$ cat src/rtl/ftdi_sync_ctrl.sv
// Controller for the FTDI 245-style synchronous-FIFO bus: arbitrates receive and
// transmit bursts, inserts bus turnaround, and buffers received words in a skid FIFO.
module ftdi_sync_ctrl #(
  parameter int DATA_W      = 8,
  parameter int MAX_BURST   = 64,
  parameter int SKID_DEPTH  = 4,
  parameter int TURN_CYCLES = 1,
  parameter int RR_MODE     = 1
) (
  input  logic              ftdi_clk,
  input  logic              rst,
  input  logic [DATA_W-1:0] data_i,
  output logic [DATA_W-1:0] data_o,
  output logic              data_oe,
  input  logic              rxf_n,
  input  logic              txe_n,
  output logic              oe_n,
  output logic              rd_n,
  output logic              wr_n,
  input  logic [DATA_W-1:0] tx_tdata,
  input  logic              tx_tvalid,
  output logic              tx_tready,
  output logic [DATA_W-1:0] rx_tdata,
  output logic              rx_tvalid,
  input  logic              rx_tready,
  output logic [31:0]       rx_words,
  output logic [31:0]       tx_words,
  output logic [2:0]        state_o
);

  typedef enum logic [2:0] {
    IDLE  = 3'd0,
    RX_OE = 3'd1,
    RX_RD = 3'd2,
    TX_WR = 3'd3,
    TURN  = 3'd4
  } state_t;

  localparam int AW = (SKID_DEPTH > 1) ? $clog2(SKID_DEPTH) : 1;
  localparam logic [AW:0] SKID_FULL = (AW + 1)'(SKID_DEPTH);
  localparam logic [8:0]  MAX_B     = 9'(MAX_BURST);
  localparam logic [1:0]  TURN_LAST = 2'((TURN_CYCLES > 0) ? TURN_CYCLES - 1 : 0);

  state_t            state_q, state_d;
  logic [8:0]        burst_q, burst_d;
  logic [1:0]        turn_q, turn_d;
  logic              last_rx_q, last_rx_d;
  logic [31:0]       rx_words_q, tx_words_q;

  logic [DATA_W-1:0] skid_mem_q [SKID_DEPTH];
  logic [AW-1:0]     wr_ptr_q, rd_ptr_q;
  logic [AW:0]       skid_cnt_q;

  logic skid_full, rx_req, tx_req, rd_en, wr_en, push, pop, burst_lt;

  assign skid_full = (skid_cnt_q == SKID_FULL);
  assign burst_lt  = (burst_q < MAX_B);
  assign rx_req    = !rxf_n && !skid_full;
  assign tx_req    = !txe_n && tx_tvalid;

  always_comb begin
    state_d   = state_q;
    burst_d   = burst_q;
    turn_d    = turn_q;
    last_rx_d = last_rx_q;
    rd_en     = 1'b0;
    wr_en     = 1'b0;
    case (state_q)
      IDLE: begin
        // Round-robin: the direction opposite to the last burst wins a contention.
        if (rx_req && (!tx_req || RR_MODE == 0 || !last_rx_q)) begin
          state_d = RX_OE;
          burst_d = '0;
        end else if (tx_req) begin
          state_d = TX_WR;
          burst_d = '0;
        end
      end
      RX_OE: state_d = RX_RD;
      RX_RD: begin
        rd_en = !rxf_n && !skid_full && burst_lt;
        if (rd_en) begin
          burst_d = burst_q + 9'd1;
        end else begin
          last_rx_d = 1'b1;
          turn_d    = '0;
          state_d   = (TURN_CYCLES == 0) ? IDLE : TURN;
        end
      end
      TX_WR: begin
        wr_en = !txe_n && tx_tvalid && burst_lt;
        if (wr_en) begin
          burst_d = burst_q + 9'd1;
        end else begin
          last_rx_d = 1'b0;
          turn_d    = '0;
          state_d   = (TURN_CYCLES == 0) ? IDLE : TURN;
        end
      end
      TURN: begin
        if (turn_q == TURN_LAST) state_d = IDLE;
        else                     turn_d  = turn_q + 2'd1;
      end
      default: state_d = IDLE;
    endcase
  end

  always_ff @(posedge ftdi_clk or posedge rst) begin
    if (rst) begin
      state_q   <= IDLE;
      burst_q   <= '0;
      turn_q    <= '0;
      last_rx_q <= 1'b0;
    end else begin
      state_q   <= state_d;
      burst_q   <= burst_d;
      turn_q    <= turn_d;
      last_rx_q <= last_rx_d;
    end
  end

  always_ff @(posedge ftdi_clk or posedge rst) begin
    if (rst) begin
      rx_words_q <= '0;
      tx_words_q <= '0;
    end else begin
      rx_words_q <= rx_words_q + 32'(rd_en);
      tx_words_q <= tx_words_q + 32'(wr_en);
    end
  end

  // Skid FIFO: a push and a pop on the same edge leave the occupancy unchanged.
  assign push = rd_en;
  assign pop  = rx_tvalid && rx_tready;

  always_ff @(posedge ftdi_clk) begin
    if (push) skid_mem_q[wr_ptr_q] <= data_i;
  end

  always_ff @(posedge ftdi_clk or posedge rst) begin
    if (rst) begin
      wr_ptr_q   <= '0;
      rd_ptr_q   <= '0;
      skid_cnt_q <= '0;
    end else begin
      if (push) wr_ptr_q <= wr_ptr_q + 1'b1;
      if (pop)  rd_ptr_q <= rd_ptr_q + 1'b1;
      case ({push, pop})
        2'b10:   skid_cnt_q <= skid_cnt_q + 1'b1;
        2'b01:   skid_cnt_q <= skid_cnt_q - 1'b1;
        default: skid_cnt_q <= skid_cnt_q;
      endcase
    end
  end

  // Strobes are decoded from the registered state so reset releases the bus at once.
  assign oe_n      = !(state_q == RX_OE || state_q == RX_RD);
  assign rd_n      = !rd_en;
  assign wr_n      = !wr_en;
  assign data_oe   = (state_q == TX_WR);
  assign data_o    = tx_tdata;
  assign tx_tready = wr_en;
  assign rx_tvalid = (skid_cnt_q != '0);
  assign rx_tdata  = skid_mem_q[rd_ptr_q];
  assign rx_words  = rx_words_q;
  assign tx_words  = tx_words_q;
  assign state_o   = state_q;

endmodule

$ cat config.mk
export PLATFORM = ihp-sg13g2
export DESIGN_NAME = ftdi_sync_ctrl
export DESIGN_NICKNAME = d
export VERILOG_FILES = /design/src/rtl/ftdi_sync_ctrl.sv
export SDC_FILE = /design/constraint.sdc
export NUM_CORES = 1
export LEC_CHECK = 0
export BUFFER_PORTS_ARGS = -buffer_cell sg13g2_buf_4
export CAP_MARGIN = 25
export CORE_ASPECT_RATIO = 0.5
export CORE_MARGIN = 20
export CORE_UTILIZATION = 50
export DETAILED_ROUTE_END_ITERATION = 8
export GPL_TIMING_DRIVEN = 0
export PLACE_DENSITY = 0.74
export SKIP_LAST_GASP = 1
export SLEW_MARGIN = 20
export SYNTH_ARGS = -nofsm -noshare
export SYNTH_HDL_FRONTEND = slang
export SYNTH_SLANG_ARGS = --single-unit
export TNS_END_PERCENT = 100
$ cat constraint.sdc
create_clock -name ftdi_clk -period 2.9 [get_ports ftdi_clk]
set_input_delay 0.29 -clock ftdi_clk [delete_from_list [all_inputs] [get_ports ftdi_clk]]
set_output_delay 0.29 -clock ftdi_clk [all_outputs]
set_load 0.005 [all_outputs]
$ cat ihp-sg13g2_excerpts/config.mk
# From ihp-sg13g2/config.mk (excerpt)
# A value set with ?= is a default, which the design's own settings replace.
export DONT_USE_CELLS += \
sg13g2_lgcp_1 \
sg13g2_sighold \
sg13g2_slgcp_1 \
sg13g2_dfrbp_2
export MIN_ROUTING_LAYER    ?= Metal2
export MAX_ROUTING_LAYER    ?= Metal5
$ cat ihp-sg13g2_excerpts/tech.lef
# From ihp-sg13g2/lef/sg13g2_tech.lef (excerpt)
LAYER Metal1
  TYPE ROUTING ;
  DIRECTION HORIZONTAL ;
  PITCH 0.42 ;
  WIDTH 0.16 ;
END Metal1
LAYER Metal2
  TYPE ROUTING ;
  DIRECTION VERTICAL ;
  PITCH 0.48 ;
  WIDTH 0.20 ;
END Metal2
LAYER Metal3
  TYPE ROUTING ;
  DIRECTION HORIZONTAL ;
  PITCH 0.42 ;
  WIDTH 0.20 ;
END Metal3
LAYER Metal4
  TYPE ROUTING ;
  DIRECTION VERTICAL ;
  PITCH 0.48 ;
  WIDTH 0.20 ;
END Metal4
LAYER Metal5
  TYPE ROUTING ;
  DIRECTION HORIZONTAL ;
  PITCH 0.42 ;
  WIDTH 0.20 ;
END Metal5
# From ihp-sg13g2/lef/sg13g2_stdcell.lef (excerpt)
SITE CoreSite
  CLASS CORE ;
  SIZE 0.48 BY 3.78 ;
END CoreSite
$ cat ihp-sg13g2_excerpts/setRC.tcl
# From ihp-sg13g2/setRC.tcl (excerpt)
# kohm/um and pF/um, for estimates until the routed wires are extracted.
set_layer_rc -layer Metal2 -resistance 2.53519E-03 -capacitance 1.69121E-04
set_layer_rc -layer Metal3 -resistance 1.54329E-03 -capacitance 1.82832E-04
set_layer_rc -layer Metal4 -resistance 6.31424E-04 -capacitance 1.66454E-04
set_layer_rc -layer Metal5 -resistance 6.84051E-04 -capacitance 8.57431E-05
set_wire_rc -signal -resistance 2.07259E-03 -capacitance 1.73072E-04
set_wire_rc -clock -resistance 2.48603E-03 -capacitance 1.44812E-04
$ cat ihp-sg13g2_excerpts/cells.lib
/* Excerpt of the cell library that the flow read, with its values unchanged. It holds, for a
   selection of cell families, the type with the most total area after synthesis of the first run.
   Some cells of the worst setup path after synthesis of the first run are included. Delay tables
   are given for some arcs of that path, cut to the rows and columns near its slews and loads. Of an
   arc's conditions, only those that set its delay on the path are kept. The other tables are
   samples, cut to their first index points. Other cells, attributes and tables are omitted. */
/* ihp-sg13g2/lib/sg13g2_stdcell_typ_1p20V_25C.lib */
library (sg13g2_stdcell_typ_1p20V_25C) {
  delay_model : table_lookup;
  capacitive_load_unit (1,pf);
  leakage_power_unit : "1pW";
  time_unit : "1ns";
  voltage_unit : "1V";
  input_threshold_pct_fall : 50;
  input_threshold_pct_rise : 50;
  nom_temperature : 25;
  nom_voltage : 1.2;
  output_threshold_pct_fall : 50;
  output_threshold_pct_rise : 50;
  slew_lower_threshold_pct_fall : 20;
  slew_lower_threshold_pct_rise : 20;
  slew_upper_threshold_pct_fall : 80;
  slew_upper_threshold_pct_rise : 80;
  operating_conditions (sg13g2_stdcell_typ_1p20V_25C) {
    process : 1;
    temperature : 25;
    voltage : 1.2;
  }
  lu_table_template (TIMING_DELAY_7x7ds1) {
    variable_1 : input_net_transition;
    variable_2 : total_output_net_capacitance;
  }
  power_lut_template (passive_POWER_7x1ds1) {
    variable_1 : input_transition_time;
  }
  cell (sg13g2_buf_4) {
    area : 14.5152;
    pin (X) {
      direction : "output";
      function : "A";
      timing () {
        related_pin : "A";
        timing_sense : positive_unate;
        timing_type : combinational;
        cell_fall (TIMING_DELAY_7x7ds1) {
          index_1 ("0.0186, 0.0966, 0.174");
          index_2 ("0.001, 0.0936");
          values ( \
            "0.0624446, 0.126646", \
            "0.0998451, 0.165055", \
            "0.124525, 0.191821" \
          );
        }
      }
    }
    pin (A) {
      direction : "input";
      capacitance : 0.00370215;
    }
  }
  cell (sg13g2_dfrbpq_1) {
    area : 48.9888;
    cell_leakage_power : 510.516;
    pin (Q) {
      direction : "output";
      function : "IQ";
      timing () {
        related_pin : "CLK";
        timing_sense : non_unate;
        timing_type : rising_edge;
        cell_fall (TIMING_DELAY_7x7ds1) {
          index_1 ("0.0186, 0.0966");
          index_2 ("0.001, 0.0234");
          values ( \
            "0.154285, 0.209118", \
            "0.191894, 0.246853" \
          );
        }
      }
    }
    pin (CLK) {
      direction : "input";
      capacitance : 0.00276968;
      internal_power () {
        rise_power (passive_POWER_7x1ds1) {
          index_1 ("0.0186, 0.0966");
          values ( \
            "0.0110468, 0.0106605" \
          );
        }
      }
    }
    pin (D) {
      direction : "input";
      capacitance : 0.00141962;
    }
    pin (RESET_B) {
      direction : "input";
      capacitance : 0.00508666;
    }
    ff (IQ,IQN) {
      clear : "RESET_B'";
      clocked_on : "CLK";
      next_state : "D";
    }
  }
  cell (sg13g2_inv_4) {
    area : 10.8864;
    pin (Y) {
      direction : "output";
      function : "!(A)";
      timing () {
        related_pin : "A";
        timing_sense : negative_unate;
        timing_type : combinational;
        cell_rise (TIMING_DELAY_7x7ds1) {
          index_1 ("0.0186, 0.0966");
          index_2 ("0.001, 0.0936");
          values ( \
            "0.01671, 0.0844096", \
            "0.031066, 0.126824" \
          );
        }
      }
    }
    pin (A) {
      direction : "input";
      capacitance : 0.0112211;
    }
  }
  cell (sg13g2_mux2_1) {
    area : 18.144;
    cell_leakage_power : 246.339;
    pin (X) {
      direction : "output";
      function : "(!S*A0)+(S*A1)";
    }
    pin (A0) {
      direction : "input";
      capacitance : 0.00278055;
    }
    pin (A1) {
      direction : "input";
      capacitance : 0.00288461;
    }
    pin (S) {
      direction : "input";
      capacitance : 0.00505031;
    }
  }
  cell (sg13g2_nand4_1) {
    area : 10.8864;
    pin (Y) {
      direction : "output";
      function : "!(A*B*C*D)";
      timing () {
        related_pin : "A";
        timing_sense : negative_unate;
        timing_type : combinational;
        cell_fall (TIMING_DELAY_7x7ds1) {
          index_1 ("0.0186, 0.0966");
          index_2 ("0.001, 0.0234, 0.039");
          values ( \
            "0.0571422, 0.23621, 0.358715", \
            "0.0832838, 0.269501, 0.392465" \
          );
        }
      }
    }
    pin (A) {
      direction : "input";
      capacitance : 0.00287103;
    }
    pin (B) {
      direction : "input";
      capacitance : 0.00301034;
    }
    pin (C) {
      direction : "input";
      capacitance : 0.00302907;
    }
    pin (D) {
      direction : "input";
      capacitance : 0.00299934;
    }
  }
  cell (sg13g2_nor4_2) {
    area : 21.7728;
    pin (Y) {
      direction : "output";
      function : "!(A+B+C+D)";
      timing () {
        related_pin : "D";
        timing_sense : negative_unate;
        timing_type : combinational;
        cell_rise (TIMING_DELAY_7x7ds1) {
          index_1 ("0.0186, 0.0966");
          index_2 ("0.001, 0.0468");
          values ( \
            "0.0622659, 0.339914", \
            "0.0865372, 0.365531" \
          );
        }
      }
    }
    pin (A) {
      direction : "input";
      capacitance : 0.00575888;
    }
    pin (B) {
      direction : "input";
      capacitance : 0.00571716;
    }
    pin (C) {
      direction : "input";
      capacitance : 0.00567206;
    }
    pin (D) {
      direction : "input";
      capacitance : 0.00553397;
    }
  }
  cell (sg13g2_or4_1) {
    area : 14.5152;
    pin (X) {
      direction : "output";
      function : "(A+B+C+D)";
      timing () {
        related_pin : "C";
        timing_sense : positive_unate;
        timing_type : combinational;
        cell_fall (TIMING_DELAY_7x7ds1) {
          index_1 ("0.0186, 0.0966");
          index_2 ("0.001, 0.0234");
          values ( \
            "0.166238, 0.252877", \
            "0.191865, 0.279143" \
          );
        }
      }
    }
    pin (A) {
      direction : "input";
      capacitance : 0.00258785;
    }
    pin (B) {
      direction : "input";
      capacitance : 0.00249715;
    }
    pin (C) {
      direction : "input";
      capacitance : 0.00246439;
    }
    pin (D) {
      direction : "input";
      capacitance : 0.00238229;
    }
  }
  cell (sg13g2_xnor2_1) {
    area : 14.5152;
    cell_leakage_power : 194.767;
    pin (Y) {
      direction : "output";
      function : "!(A^B)";
      timing () {
        related_pin : "B";
        timing_sense : positive_unate;
        timing_type : combinational;
        when : "A";
        cell_rise (TIMING_DELAY_7x7ds1) {
          index_1 ("0.0966, 0.174, 0.3294");
          index_2 ("0.001, 0.0234");
          values ( \
            "0.100331, 0.168662", \
            "0.121679, 0.190904", \
            "0.151833, 0.223555" \
          );
        }
      }
    }
    pin (A) {
      direction : "input";
      capacitance : 0.00562179;
    }
    pin (B) {
      direction : "input";
      capacitance : 0.00508831;
    }
  }
}
== After elaboration in Yosys (flattened, before gate mapping) ==
Memory sizes are Yosys's and may differ from the RTL's.
Index checks and enable logic that the tools add are counted.

* Register bits: 86
* Bits in latches: 0
* Bits in writable memories: 32
* ROM bits: 0
* Output and inout bits: 89
* Memories: 1

{| class="wikitable"
|+ Memories
! name !! depth !! width !! rd ports !! clocked after Yosys merged registers in !! write ports !! RTL line !! source
|-
| skid_mem_q || 4 || 8 || 1 || 0 || 1 || 50 || <nowiki>logic [DATA_W-1:0] skid_mem_q [SKID_DEPTH];</nowiki>
|}

* Add/sub/neg operators: 8
* Multiply operators: 0
* Divide/modulo/power cells: 0
* Magnitude comparators: 1
* Eq/ne operators: 14
* Shift-type cells: 0
* Muxes and demuxes: 23
* Bitwise gates (word level): 0
* Reductions and logical operators: 27

{| class="wikitable"
|+ Operator list
! kind !! count
|-
| $add A32 B1 Y32 || 2
|-
| $mux W9 || 4
|-
| $pmux W9 S3 || 1
|-
| $mux W3 || 5
|-
| $pmux W3 S5 || 1
|-
| $reduce_and A4 Y1 || 3
|-
| $ne A2 B2 Y1 const B || 5
|-
| $add A9 B1 Y9 const B || 1
|-
| $lt A9 B7 Y1 const B || 1
|-
| $reduce_bool A3 Y1 || 3
|-
| $logic_not A1 Y1 || 8
|-
| $add A2 B1 Y2 const B || 3
|-
| $eq A3 B2 Y1 const B || 2
|-
| $eq A3 B3 Y1 const B || 2
|-
| $logic_and A1 B1 Y1 || 6
|-
| $mux W1 || 6
|-
| $mux W2 || 3
|-
| $pmux W2 S3 || 1
|-
| $pmux W3 S2 || 1
|-
| $reduce_bool A2 Y1 || 2
|-
| $add A3 B1 Y3 const B || 1
|-
| $eq A3 B1 Y1 const B || 1
|-
| $logic_not A3 Y1 || 1
|-
| $ne A3 B3 Y1 const B || 1
|-
| other kinds (8) || 9
|}

== Longest topological paths before layout ==
Gate-level depths: netlist of the first run.

* Word-level depth: 7
* Depth in mapped cells: 9

== Least setup slack after synthesis of the first run ==
Ideal clock, no wire load.

* Path kind: reg2reg
* Start: reg burst_q[6]
* End: reg tx_words_q[28], in the netlist tx_words[28]
* Library setup time: 0.128 ns
* Arrival time: 1.153 ns
* Data required time: 2.772 ns
* Slack: 1.619 ns
* Cell stages (with the launch flop): 10
* Buffers on the path: 3
* Period minus slack after synthesis: 1.281 ns
* Cell sequence: dfrbpq_1 -> or3_1 -> buf_4 -> or4_1 -> buf_4 -> inv_4 -> nand4_1 -> buf_4 -> nor4_2 -> xnor2_1

* Word-level cells in the longest chain between the ends: 4

{| class="wikitable"
|+ RTL lines
! element !! RTL line !! source
|-
| start, declared || 45 || <nowiki>logic [8:0] burst_q, burst_d;</nowiki>
|-
| start signal, assigned || 116 || <nowiki>burst_q <= burst_d;</nowiki>
|-
| $lt A9 B7 Y1 || 57 || <nowiki>assign burst_lt = (burst_q < MAX_B);</nowiki>
|-
| $logic_and A1 B1 Y1 || 91 || <nowiki>wr_en = !txe_n && tx_tvalid && burst_lt;</nowiki>
|-
| $mux W1 || 68 || <nowiki>case (state_q)</nowiki>
|-
| named net tx_tready || 22 || <nowiki>output logic tx_tready,</nowiki>
|-
| $add A32 B1 Y32 || 128 || <nowiki>tx_words_q <= tx_words_q + 32'(wr_en);</nowiki>
|-
| end signal, assigned || 128 ||
|-
| end, declared || 48 || <nowiki>logic [31:0] rx_words_q, tx_words_q;</nowiki>
|}

The timed path passes the listed nets, and every way through them passes these cells.
A chain may end at the register's enable or synchronous reset.

== Worst setup path after layout of the first run ==
* Start: reg state_q[1], in the netlist state_o[1]
* End: out rd_n

* Word-level cells in the longest chain between the ends: 3

{| class="wikitable"
|+ RTL lines
! element !! RTL line !! source
|-
| start, declared || 44 || <nowiki>state_t state_q, state_d;</nowiki>
|-
| start signal, assigned || 115 || <nowiki>state_q <= state_d;</nowiki>
|-
| $eq A3 B2 Y1 || 68 ||
|-
| $mux W1 || 68 ||
|-
| $logic_not A1 Y1 || 158 || <nowiki>assign rd_n = !rd_en;</nowiki>
|-
| end, declared || 18 || <nowiki>output logic rd_n,</nowiki>
|}

Every way passes these cells.

== The excerpt's cells in the synthesized netlist of the first run ==
{| class="wikitable"
|+ Cells by type
! cell !! count !! total area (µm²)
|-
| dfrbpq_1 || 118 || 5780.7
|-
| mux2_1 || 33 || 598.8
|-
| xnor2_1 || 40 || 580.6
|-
| nand4_1 || 9 || 98.0
|-
| buf_4 || 6 || 87.1
|-
| nor4_2 || 3 || 65.3
|-
| or4_1 || 2 || 29.0
|-
| inv_4 || 1 || 10.9
|-
| types not in the excerpt (30) || 288 || 2928.3
|-
| total || 500 || 10178.6
|}

== Worst setup path after synthesis of the first run, arc by arc ==
Ideal clock, no wire load.

* Path kind: reg2reg
* Launch clock arrival: 0.0000 ns

{| class="wikitable"
|+ Arcs
! cell !! pins !! edges !! input transition (ns) !! fanout !! output load (pF) !! cell delay (ns) !! arrival at the output (ns)
|-
| dfrbpq_1 || CLK -> Q || rise -> fall || 0.0000 || 3 || 0.0084 || 0.1636 || 0.1636
|-
| or3_1 || A -> X || fall -> fall || 0.0359 || 1 || 0.0036 || 0.1475 || 0.3110
|-
| buf_4 || A -> X || fall -> fall || 0.0360 || 6 || 0.0205 || 0.0844 || 0.3954
|-
| or4_1 || C -> X || fall -> fall || 0.0311 || 1 || 0.0036 || 0.1802 || 0.5756
|-
| buf_4 || A -> X || fall -> fall || 0.0438 || 4 || 0.0269 || 0.0926 || 0.6682
|-
| inv_4 || A -> Y || fall -> rise || 0.0360 || 8 || 0.0260 || 0.0398 || 0.7080
|-
| nand4_1 || A -> Y || rise -> fall || 0.0367 || 2 || 0.0063 || 0.1058 || 0.8139
|-
| buf_4 || A -> X || fall -> fall || 0.1113 || 10 || 0.0463 || 0.1366 || 0.9505
|-
| nor4_2 || D -> Y || fall -> rise || 0.0517 || 1 || 0.0051 || 0.0975 || 1.0480
|-
| xnor2_1 || B -> Y || rise -> rise || 0.1101 || 1 || 0.0014 || 0.1053 || 1.1534
|}

* Arrival time: 1.1534 ns
* Data required time: 2.7719 ns
* Slack: 1.6186 ns

==> impl_metrics.py, run 1 <==
metrics = {
    "clock_network": {
        "clk_latency_ns": 0.36,
        "htreeDepth": 5,
        "post_cts.repair.setup_buffers": 0,
        "clock_tree.root_cell": "buf_8",
        "cts_tree": "built",
        "post_cts_resized": 0,
        "clk_pin_slew_ns": 0.02,
        "cts_max_path_buffers": 3,
        "cts_sinks": 118,
        "cts_made_buffers": 49,
        "holdBufCountCts": 0,
    },
    "cells_and_area": {
        "drive_above_1_share_pct": 25.6,
        "fin_nets": 730,
        "postLayoutCoreUtil_pct": 71.5,
        "final_cell_mix": "dfrbpq_1 (118), buf_4 (108), buf_1 (42), inv_1 (41), xnor2_1 (40)",
        "final_common_cell": "dfrbpq_1",
        "diodes": 0,
        "synthToLayoutAreaGrowth_pct": 33.8,
    },
    "timing": {
        "setup-violations-final": 0,
        "grt_setup_unrepaired": "false",
        "drv_fanout": 1,
        "fin_crit_sh_pct": 64.0,
        "final.setup_skew_ns": 0.0125,
        "whs_ns": 0.134,
        "hold_viol": 0,
        "worst_pin_slew_ns": 0.427,
        "maxSlewViolCount": 0,
        "fmax_mhz": 539,
        "finalCriticalPeriod_ns": 1.86,
        "setup-tns-final_ns": 0,
        "slew_headroom_pct": 83.0,
    },
    "global_routing": {
        "grt_pass1_wl_mm": 29.3,
        "overflow": 0,
        "grt_usage_pct": 7.43,
        "grt_max_degree": 17,
        "grt_pass1_vias": 4326,
        "antenna_found_initial": 0,
    },
    "critical_path": {
        "cp_max_fo": 8,
        "timing.rr.end": "tx_words[31]",
        "critPathCaptureType": "output port",
        "r2r-start": "state_o[0]",
        "rrSetupSlack_ns": 1.11,
        "path_class": "flip-flop to output port",
        "cp.required_ns": 2.61,
        "start_kind": "flip-flop",
        "setup.worst_path.start": "state_o[1]",
        "reg2reg_depth": 11,
        "worstPathArrival_ns": 1.57,
    },
    "detailed_routing": {
        "num_vias": 4094,
        "viasPerCell": 5.72,
        "wl_metal3_mm": 7.83,
        "first_iter_violations": 213,
        "dr_wl_metal4_um": 331,
        "ant_nets": 0,
        "drc_errors": 0,
        "routedWlPerCell_um": 26.3,
        "wl_metal2_mm": 10.7,
        "first_pass_iters": 4,
        "wl_mm": 18.8,
    },
    "pwr": {
        "leakage_uw": 0.462,
        "powerDensity_nw_per_um2": 450,
        "ir_worst_vdd_uv": 4910,
        "finalPower_uw": 6130,
    },
    "worst_hold_path": {
        "min_from": "data_i[3]",
        "hold_class": "input pin to flip-flop",
        "whs_endpoint": "skid_mem_q[2][3]",
        "min_path_cells": 2,
    },
    "synth": {
        "synth_cells": 500,
        "synth.avg_cell_area_um2": 20.4,
        "yosys.area_share.simple_pct": 15.8,
        "ys_ff_latch": 118,
        "synthXorXnorAreaFrac_pct": 9.98,
        "ys_warn_count": 1,
        "synth.cell_area_um2": 10200,
        "synth_flop_cell": "dfrbpq_1",
        "synthMuxAreaShare_pct": 8.88,
        "synth_cell_types": 38,
        "yosysSeqAreaShare_pct": 56.8,
        "synth_compound_area_share_pct": 3.56,
        "synth_comb_area_leader": "simple AND/OR/NAND/NOR gates",
    },
    "placed_design": {
        "port_buffers": 102,
        "dp.final_hpwl_mm": 13.8,
        "gp_congestion": 0.493,
    },
    "floorplanning": {
        "rows": 25,
        "core_area_um2": 19100,
        "die-area_um2": 34100,
        "fp.dieH_um": 141,
        "taps": 0,
        "num_io_pins": 111,
        "start_util_pct": 53.4,
        "dieWidth_um": 242,
    },
    "run": {
        "maxCapViolations": 0,
    },
    "run_status": {
        "violations": "fanout limit",
        "run_status": "complete, but fails checks",
    },
}
## power breakdown
part | internal (µW) | switching, µW
clock | 1640 | 634
sequential | 2650 | 149
combinational | 610 | 451
total | 4900 | 1230
## logic make-up (layout without fill, tap and decap cells)
logic type | Yosys count | after routing
DFF | 118 | 118
AOI/OAI and AO/OA | 37 | 37
xor gates and xnor gates | 70 | 70
muxes | 41 | 41
other | 1 | 32
and+or+nand+nor | 167 | 167
buffers and inverters | 66 | 251
## cell usage after synthesis (all sizes together), types with 4 or more instances
library cell	count	share of area (%)
inv	33	1.8
nand2	30	2.2
a22oi	4	0.43
and2	9	0.80
nand3	24	2.1
mux2	33	5.9
and3	4	0.50
nand2b	5	0.45
buf	33	3.1
nor4	12	1.6
a21oi	14	1.2
xor2	30	4.3
o21ai	15	1.3
mux4	8	3.0
nor2	34	2.6
dfrbpq	118	57
xnor2	40	5.7
and4	8	1.1
nand4	9	0.96
nor3	22	2.4
## layout make-up
type / instances / area (µm²)
flip-flops and latches: 118 / 5780
plain buffers: 33 / 314
clock buffers: 49 / 1500
clock inverters: 10 / 54.4
tie cells: 32 / 232
multi-input cells: 315 / 3890
fillers: 803 / 5430
repair buffers: 126 / 1650
inverters: 33 / 187
## metal layers
metal   vias up  global-route usage (%)  part of all wire, %
Metal2     1831                    19.4                   57
Metal1     2189                       -                    -
Metal5        -                       0               0.0053
Metal4        2                       0                  1.8
Metal3       72                    11.3                   42
## worst max-delay path, cell delays in order (launching register included)
cell and delay [ns]:
dfrbpq_1 0.19, buf_8 0.08, buf_1 0.15, nor2b_1 0.13
buf_2 0.14, nand2_2 0.10, nor2_2 0.20, inv_2 0.10
buf_4 0.10
## registers in the layout (all words and copies together), names as in the netlist
signal / count
wr_ptr_q: 2
tx_words: 32
skid_cnt_q: 3
rd_ptr_q: 2
skid_mem_q: 32
burst_q: 9
state_o: 3
last_rx_q: 1
turn_q: 2
rx_words: 32
## per-stage QoR
step                setup WS (ns)  cells  instance area, µm²
detailed placement           1.11    657               12100
CTS                          1.02    716               13600
floorplan                   0.914    531               10400
global route                0.932    716               13600
finish                       1.04    716               13600
global placement            0.300    633               11900
## worst max path at each step
stage          cells after the start  slack, ns           end
4_1_cts                            8       1.02          rd_n
6_report                           8       1.04          rd_n
3_3_place_gp                       2       0.30  tx_words[30]
5_1_grt                            8       0.93          rd_n
2_1_floorplan                      1       0.91    burst_q[0]
3_5_place_dp                      11       1.11  tx_words[28]
Note: power is estimated with default switching activity, not from simulation.
==> inputs of run 2 (changes only) <==
PLACE_DENSITY = 0.77   (was 0.74)
clock period = 1.49 ns   (was 2.9 ns; I/O delays follow)
==> run 2 against run 1 <==
Effect of this change: combinational power is 110% higher; the run still ends with fanout limit unresolved; critical endpoint is now tx_words[28]; worst hold slack worse by 0.038 ns; sequential cell count stayed put; critical path depth is 1 higher; first-iteration DRC count is 1.9% lower.
==> impl_metrics.py, run 2 (same netlist as run 1, synthesis figures left out) <==
metrics = {
    "run_status": {
        "run_status": "complete, but fails checks",
        "violations": "fanout limit",
    },
    "global_routing": {
        "grt_pass1_vias": 4387,
        "overflow": 0,
        "grt_max_degree": 17,
        "grt_usage_pct": 7.68,
        "antenna_found_initial": 0,
        "grt_pass1_wl_mm": 30.2,
    },
    "pwr": {
        "ir_worst_vdd_uv": 6420,
        "p_sw_uw": 2460,
        "sw_frac_of_total_pct": 20.2,
        "p_clk_share_pct": 36.5,
        "leakage_uw": 0.443,
        "share_comb_of_total_power_pct": 18.5,
        "p_seq_share_pct": 45.0,
        "intPower_uw": 9680,
        "powerDensity_nw_per_um2": 857,
    },
    "timing": {
        "drv_fanout": 1,
        "grt_setup_unrepaired": "true",
        "fmax_mhz": 675,
        "hold_viol": 0,
        "slew_headroom_pct": 87.4,
        "setup-violations-final": 0,
        "worst_pin_slew_ns": 0.316,
        "finalCriticalPeriod_ns": 1.48,
        "fin_crit_sh_pct": 99.4,
        "final.setup_skew_ns": 0.00690,
        "fin_ws_ns": 0.00839,
        "maxSlewViolCount": 0,
    },
    "cells_and_area": {
        "synthToLayoutAreaGrowth_pct": 39.1,
        "fin_nets": 764,
        "drive_above_1_share_pct": 27.6,
        "final_common_cell": "dfrbpq_1",
        "finalNonFillerCells": 750,
        "design_area_um2": 14200,
        "diodes": 0,
        "final_cell_mix": "dfrbpq_1 (109), buf_4 (107), buf_1 (60), buf_8 (41)",
    },
    "clock_network": {
        "cts_max_path_buffers": 3,
        "clk_latency_ns": 0.36,
        "clock_tree.root_cell": "buf_8",
        "cts_tree": "built",
        "htreeDepth": 5,
        "cts_made_buffers": 49,
        "clk_pin_slew_ns": 0.02,
        "cts_sinks": 118,
    },
    "floorplanning": {
        "num_io_pins": 111,
        "fp.dieH_um": 141,
        "start_util_pct": 53.4,
        "taps": 0,
        "dieWidth_um": 242,
        "die-area_um2": 34100,
        "core_area_um2": 19100,
        "rows": 25,
    },
    "critical_path": {
        "setup.worst_path.start": "burst_q[6]",
        "path_class": "flip-flop to flip-flop",
        "rrSetupSlack_ns": 0.008,
        "cp.required_ns": 1.72,
        "crit_path_cell_trace": "or3_1 -> or4_1 -> buf_8 -> inv_8 -> nand4_1 -> buf_4 -> buf_16 -> nor4_2 -> xnor2_1",
        "r2r-start": "burst_q[6]",
        "worstPathArrival_ns": 1.71,
        "cp_slowest_cell": "or4_1",
        "cp_max_fo": 8,
        "critPathCaptureType": "flip-flop",
        "slowest_delay_ns": 0.26,
        "setup.worst_path.end": "tx_words[28]",
        "start_kind": "flip-flop",
        "reg2reg_depth": 9,
        "timing.rr.end": "tx_words[28]",
    },
    "detailed_routing": {
        "wl_metal3_mm": 7.87,
        "viasPerCell": 5.75,
        "wl_metal2_mm": 11.8,
        "dr_wl_metal4_um": 364,
        "num_vias": 4314,
        "routedWlPerCell_um": 26.7,
        "drc_errors": 0,
        "first_iter_violations": 209,
        "wl_mm": 20.0,
        "routed.top_layer": "Metal5",
        "ant_nets": 0,
        "first_pass_iters": 4,
    },
    "placed_design": {
        "place_inst": 655,
        "place_worst_setup_slack_ns": -0.269,
        "port_buffers": 102,
        "dp.final_hpwl_mm": 14.3,
        "gp_congestion": 0.501,
        "place_area_um2": 12000,
    },
    "worst_hold_path": {
        "hold_class": "input pin to flip-flop",
    },
    "run": {
        "maxCapViolations": 0,
    },
}
-- run 2: worst min path at each step --
| stage | startpoint | end | slack [ns] | depth (start not counted) |
|---|---|---|---|---|
| after floorplan | burst_q[8] | burst_q[8] | 0.26 | 1 |
| after global placement | tx_words[31] | tx_words[31] | 0.27 | 1 |
| after detailed placement | tx_words[31] | tx_words[31] | 0.27 | 1 |
| after CTS | txe_n | state_o[1] | 0.09 | 4 |
| after global routing | rxf_n | state_o[0] | 0.11 | 4 |
| final | tx_tvalid | last_rx_q | 0.1 | 5 |
-- run 2: power by group through the flow --
stage / Clock [µW] / Combinational (µW) / Sequential, µW
floorplan: 0 / 1270 / 5390
global placement: 0 / 1990 / 5470
detailed placement: 0 / 2060 / 5480
CTS: 4470 / 2190 / 5460
global route: 4630 / 2430 / 5520
finish: 4430 / 2240 / 5470
-- run 2: per-stage QoR --
step           hold WS, ns  TNS [ns]  power (µW)  utilization (%)
2_1_floorplan        0.263         0        6650                -
3_3_place_gp         0.269         0        7460             62.4
3_5_place_dp         0.272     -7.44        7540             63.2
4_1_cts             0.0874         0       12100             73.3
5_1_grt              0.106    -0.190       12600             74.3
6_report            0.0969         0       12100             74.3
-- run 2: critical path: cells and delay by family (launching register included) --
kind / cells / cell delay, ns
xor+xnor: 1 / 0.12
buf+inv: 4 / 0.37
flops: 1 / 0.19
simple gates: 4 / 0.68
-- run 2: timing repair --
action | in CTS | in global routing
resized for setup | 26 | 19
hold endpoints to repair | 32 | 0
hold buffers | 9 | 0
gates cloned | 0 | 0
pin swaps | 6 | 13
setup buffers | 10 | 21
endpoints found under the setup margin | 72 | 58
-- run 2: final cells by class --
cell class                      count  area (µm²)
Inverter                           33         200
Fill cell                         748        4890
Clock inverter                     10        54.4
Sequential cell                   118        5800
Tie cell                           32         232
Multi-Input combinational cell    315        3930
Buffer                             29         299
Clock buffer                       49        1500
Timing Repair Buffer              164        2140
-- run 2: metal layers --
metal   GRT usage (%)  up-vias
Metal1              -     2269
Metal4              0        4
Metal5              0        -
Metal3           11.1       89
Metal2           20.9     1952
==> inputs of run 3 (changes only) <==
PLACE_DENSITY = 0.74   (was 0.77)
clock period = 1.73 ns   (was 1.49 ns; I/O delays follow)
==> run 3 against run 2 <==
Effect of this change: the flow still finishes with violations (fanout limit); sequential power shrank 14%; first-iteration DRC count grew 11%; sequential cell count is the same; global-route usage shrank 0.15 points; register-to-register slack gained 0.07 ns; count of clock-buffer cells in the layout is the same; critical path depth grew 2; clock skew grew 0.00085 ns; die area is the same; largest cell class unchanged.
==> impl_metrics.py, run 3 (same netlist as run 1, synthesis figures left out) <==
metrics = {
    "run_status": {
        "run_status": "complete, but fails checks",
        "violations": "fanout limit",
    },
    "timing": {
        "fin_crit_sh_pct": 95.8,
        "whs_ns": 0.0383,
        "grt_setup_unrepaired": "true",
        "slew_headroom_pct": 83.5,
        "fmax_mhz": 604,
        "final.setup_skew_ns": 0.00775,
        "drv_fanout": 1,
        "maxSlewViolCount": 0,
        "setup-tns-final_ns": 0,
        "setup-violations-final": 0,
        "finalCriticalPeriod_ns": 1.66,
        "hold_viol": 0,
        "worst_pin_slew_ns": 0.413,
    },
    "critical_path": {
        "cp.required_ns": 1.97,
        "path_class": "flip-flop to flip-flop",
        "setup.worst_path.end": "tx_words[28]",
        "setup.worst_path.start": "state_o[0]",
        "rrSetupSlack_ns": 0.07,
        "reg2reg_depth": 11,
        "r2r-start": "state_o[0]",
        "worstPathArrival_ns": 1.89,
        "start_kind": "flip-flop",
        "cp_max_fo": 8,
        "timing.rr.end": "tx_words[28]",
        "critPathCaptureType": "flip-flop",
    },
    "placed_design": {
        "port_buffers": 102,
        "dp.final_hpwl_mm": 14.0,
        "place_inst": 657,
        "gp_congestion": 0.497,
    },
    "detailed_routing": {
        "wl_mm": 19.3,
        "dr_wl_metal4_um": 163,
        "routedWlPerCell_um": 26.5,
        "viasPerCell": 5.67,
        "wl_metal2_mm": 11.1,
        "ant_nets": 0,
        "first_iter_violations": 232,
        "drc_errors": 0,
        "num_vias": 4134,
        "wl_metal3_mm": 8.00,
        "first_pass_iters": 4,
    },
    "floorplanning": {
        "rows": 25,
        "taps": 0,
        "die-area_um2": 34100,
        "dieWidth_um": 242,
        "fp.dieH_um": 141,
        "num_io_pins": 111,
        "core_area_um2": 19100,
        "start_util_pct": 53.4,
    },
    "global_routing": {
        "grt_pass1_wl_mm": 29.7,
        "grt_usage_pct": 7.53,
        "grt_pass1_vias": 4346,
        "overflow": 0,
        "grt_max_degree": 17,
        "antenna_found_initial": 0,
    },
    "cells_and_area": {
        "final_cell_mix": "dfrbpq_1 (118), buf_4 (109), buf_1 (44), inv_1 (40), xnor2_1 (40)",
        "finalNonFillerCells": 729,
        "diodes": 0,
        "drive_above_1_share_pct": 25.8,
        "final_common_cell": "dfrbpq_1",
        "synthToLayoutAreaGrowth_pct": 35.6,
        "postLayoutCoreUtil_pct": 72.4,
        "fin_nets": 743,
    },
    "clock_network": {
        "clock_tree.root_cell": "buf_8",
        "cts_max_path_buffers": 3,
        "cts_tree": "built",
        "htreeDepth": 5,
        "clk_pin_slew_ns": 0.02,
        "clk_latency_ns": 0.36,
        "cts_sinks": 118,
        "cts_made_buffers": 49,
    },
    "pwr": {
        "p_sw_uw": 2090,
        "leakage_uw": 0.463,
        "intPower_uw": 8240,
        "p_seq_share_pct": 45.5,
        "sw_frac_of_total_pct": 20.2,
        "share_comb_of_total_power_pct": 17.5,
        "finalPower_uw": 10300,
        "powerDensity_nw_per_um2": 748,
        "ir_worst_vdd_uv": 11800,
        "p_clk_share_pct": 37.1,
    },
    "worst_hold_path": {
        "hold_class": "input pin to flip-flop",
        "min_path_cells": 3,
        "min_from": "rx_tready",
    },
    "run": {
        "maxCapViolations": 0,
    },
}
==> run 3: final cells by class <==
class,instances,area [µm²]
Clock buffer,49,1500
Tie cell,32,232
Buffer,33,314
Multi-Input combinational cell,315,3900
Inverter,33,189
Clock inverter,10,54.4
Sequential cell,118,5780
Fill cell,749,5250
Timing Repair Buffer,139,1830
==> run 3: worst min path at each step <==
stage                       endpoint  slack (ns)
CTS                 skid_mem_q[3][7]      0.0008
floorplan                 burst_q[8]        0.26
global placement        tx_words[31]        0.27
global route             rd_ptr_q[0]        0.02
detailed placement        burst_q[8]        0.28
finish                   rd_ptr_q[0]        0.04
==> run 3: per-layer routing <==
layer   GRT usage, %  vias to the layer above  part of all wire (%)
Metal1             -                     2229                     -
Metal2          19.5                     1866                    58
Metal3          11.5                       39                    41
Metal4             0                        0                  0.84
Metal5             0                        -                     0
==> run 3: critical path, stage by stage (launching register included) <==
cell      delay, ns
dfrbpq_1       0.20
buf_4          0.10
buf_2          0.12
nand2_1        0.08
or4_1          0.23
buf_4          0.11
inv_4          0.05
nand4_1        0.16
buf_4          0.14
buf_4          0.10
nor4_2         0.11
xnor2_1        0.11
==> run 3: stage by stage <==
step / setup slack (ns) / cell area (µm²)
after floorplan: 0.449 / 10400
final: 0.0734 / 13800
after global placement: 0.229 / 11900
after detailed placement: -0.0414 / 12100
after global routing: -0.0211 / 13800
after CTS: 0.0236 / 13700
==> run 3: repair_timing <==
action,in CTS,in global routing
hold buffers,4,4
resized for setup,2,3
setup buffers,3,2
hold endpoints to repair,6,4
pin swaps,1,1
setup endpoints to repair,17,19
==> run 3: power groups by stage <==
stage,logic [µW],registers (µW),clock network (µW)
floorplan,1090,4640,0
global placement,1710,4710,0
detailed placement,1770,4720,0
CTS,1820,4690,3850
global route,1970,4740,3990
finish,1800,4690,3830
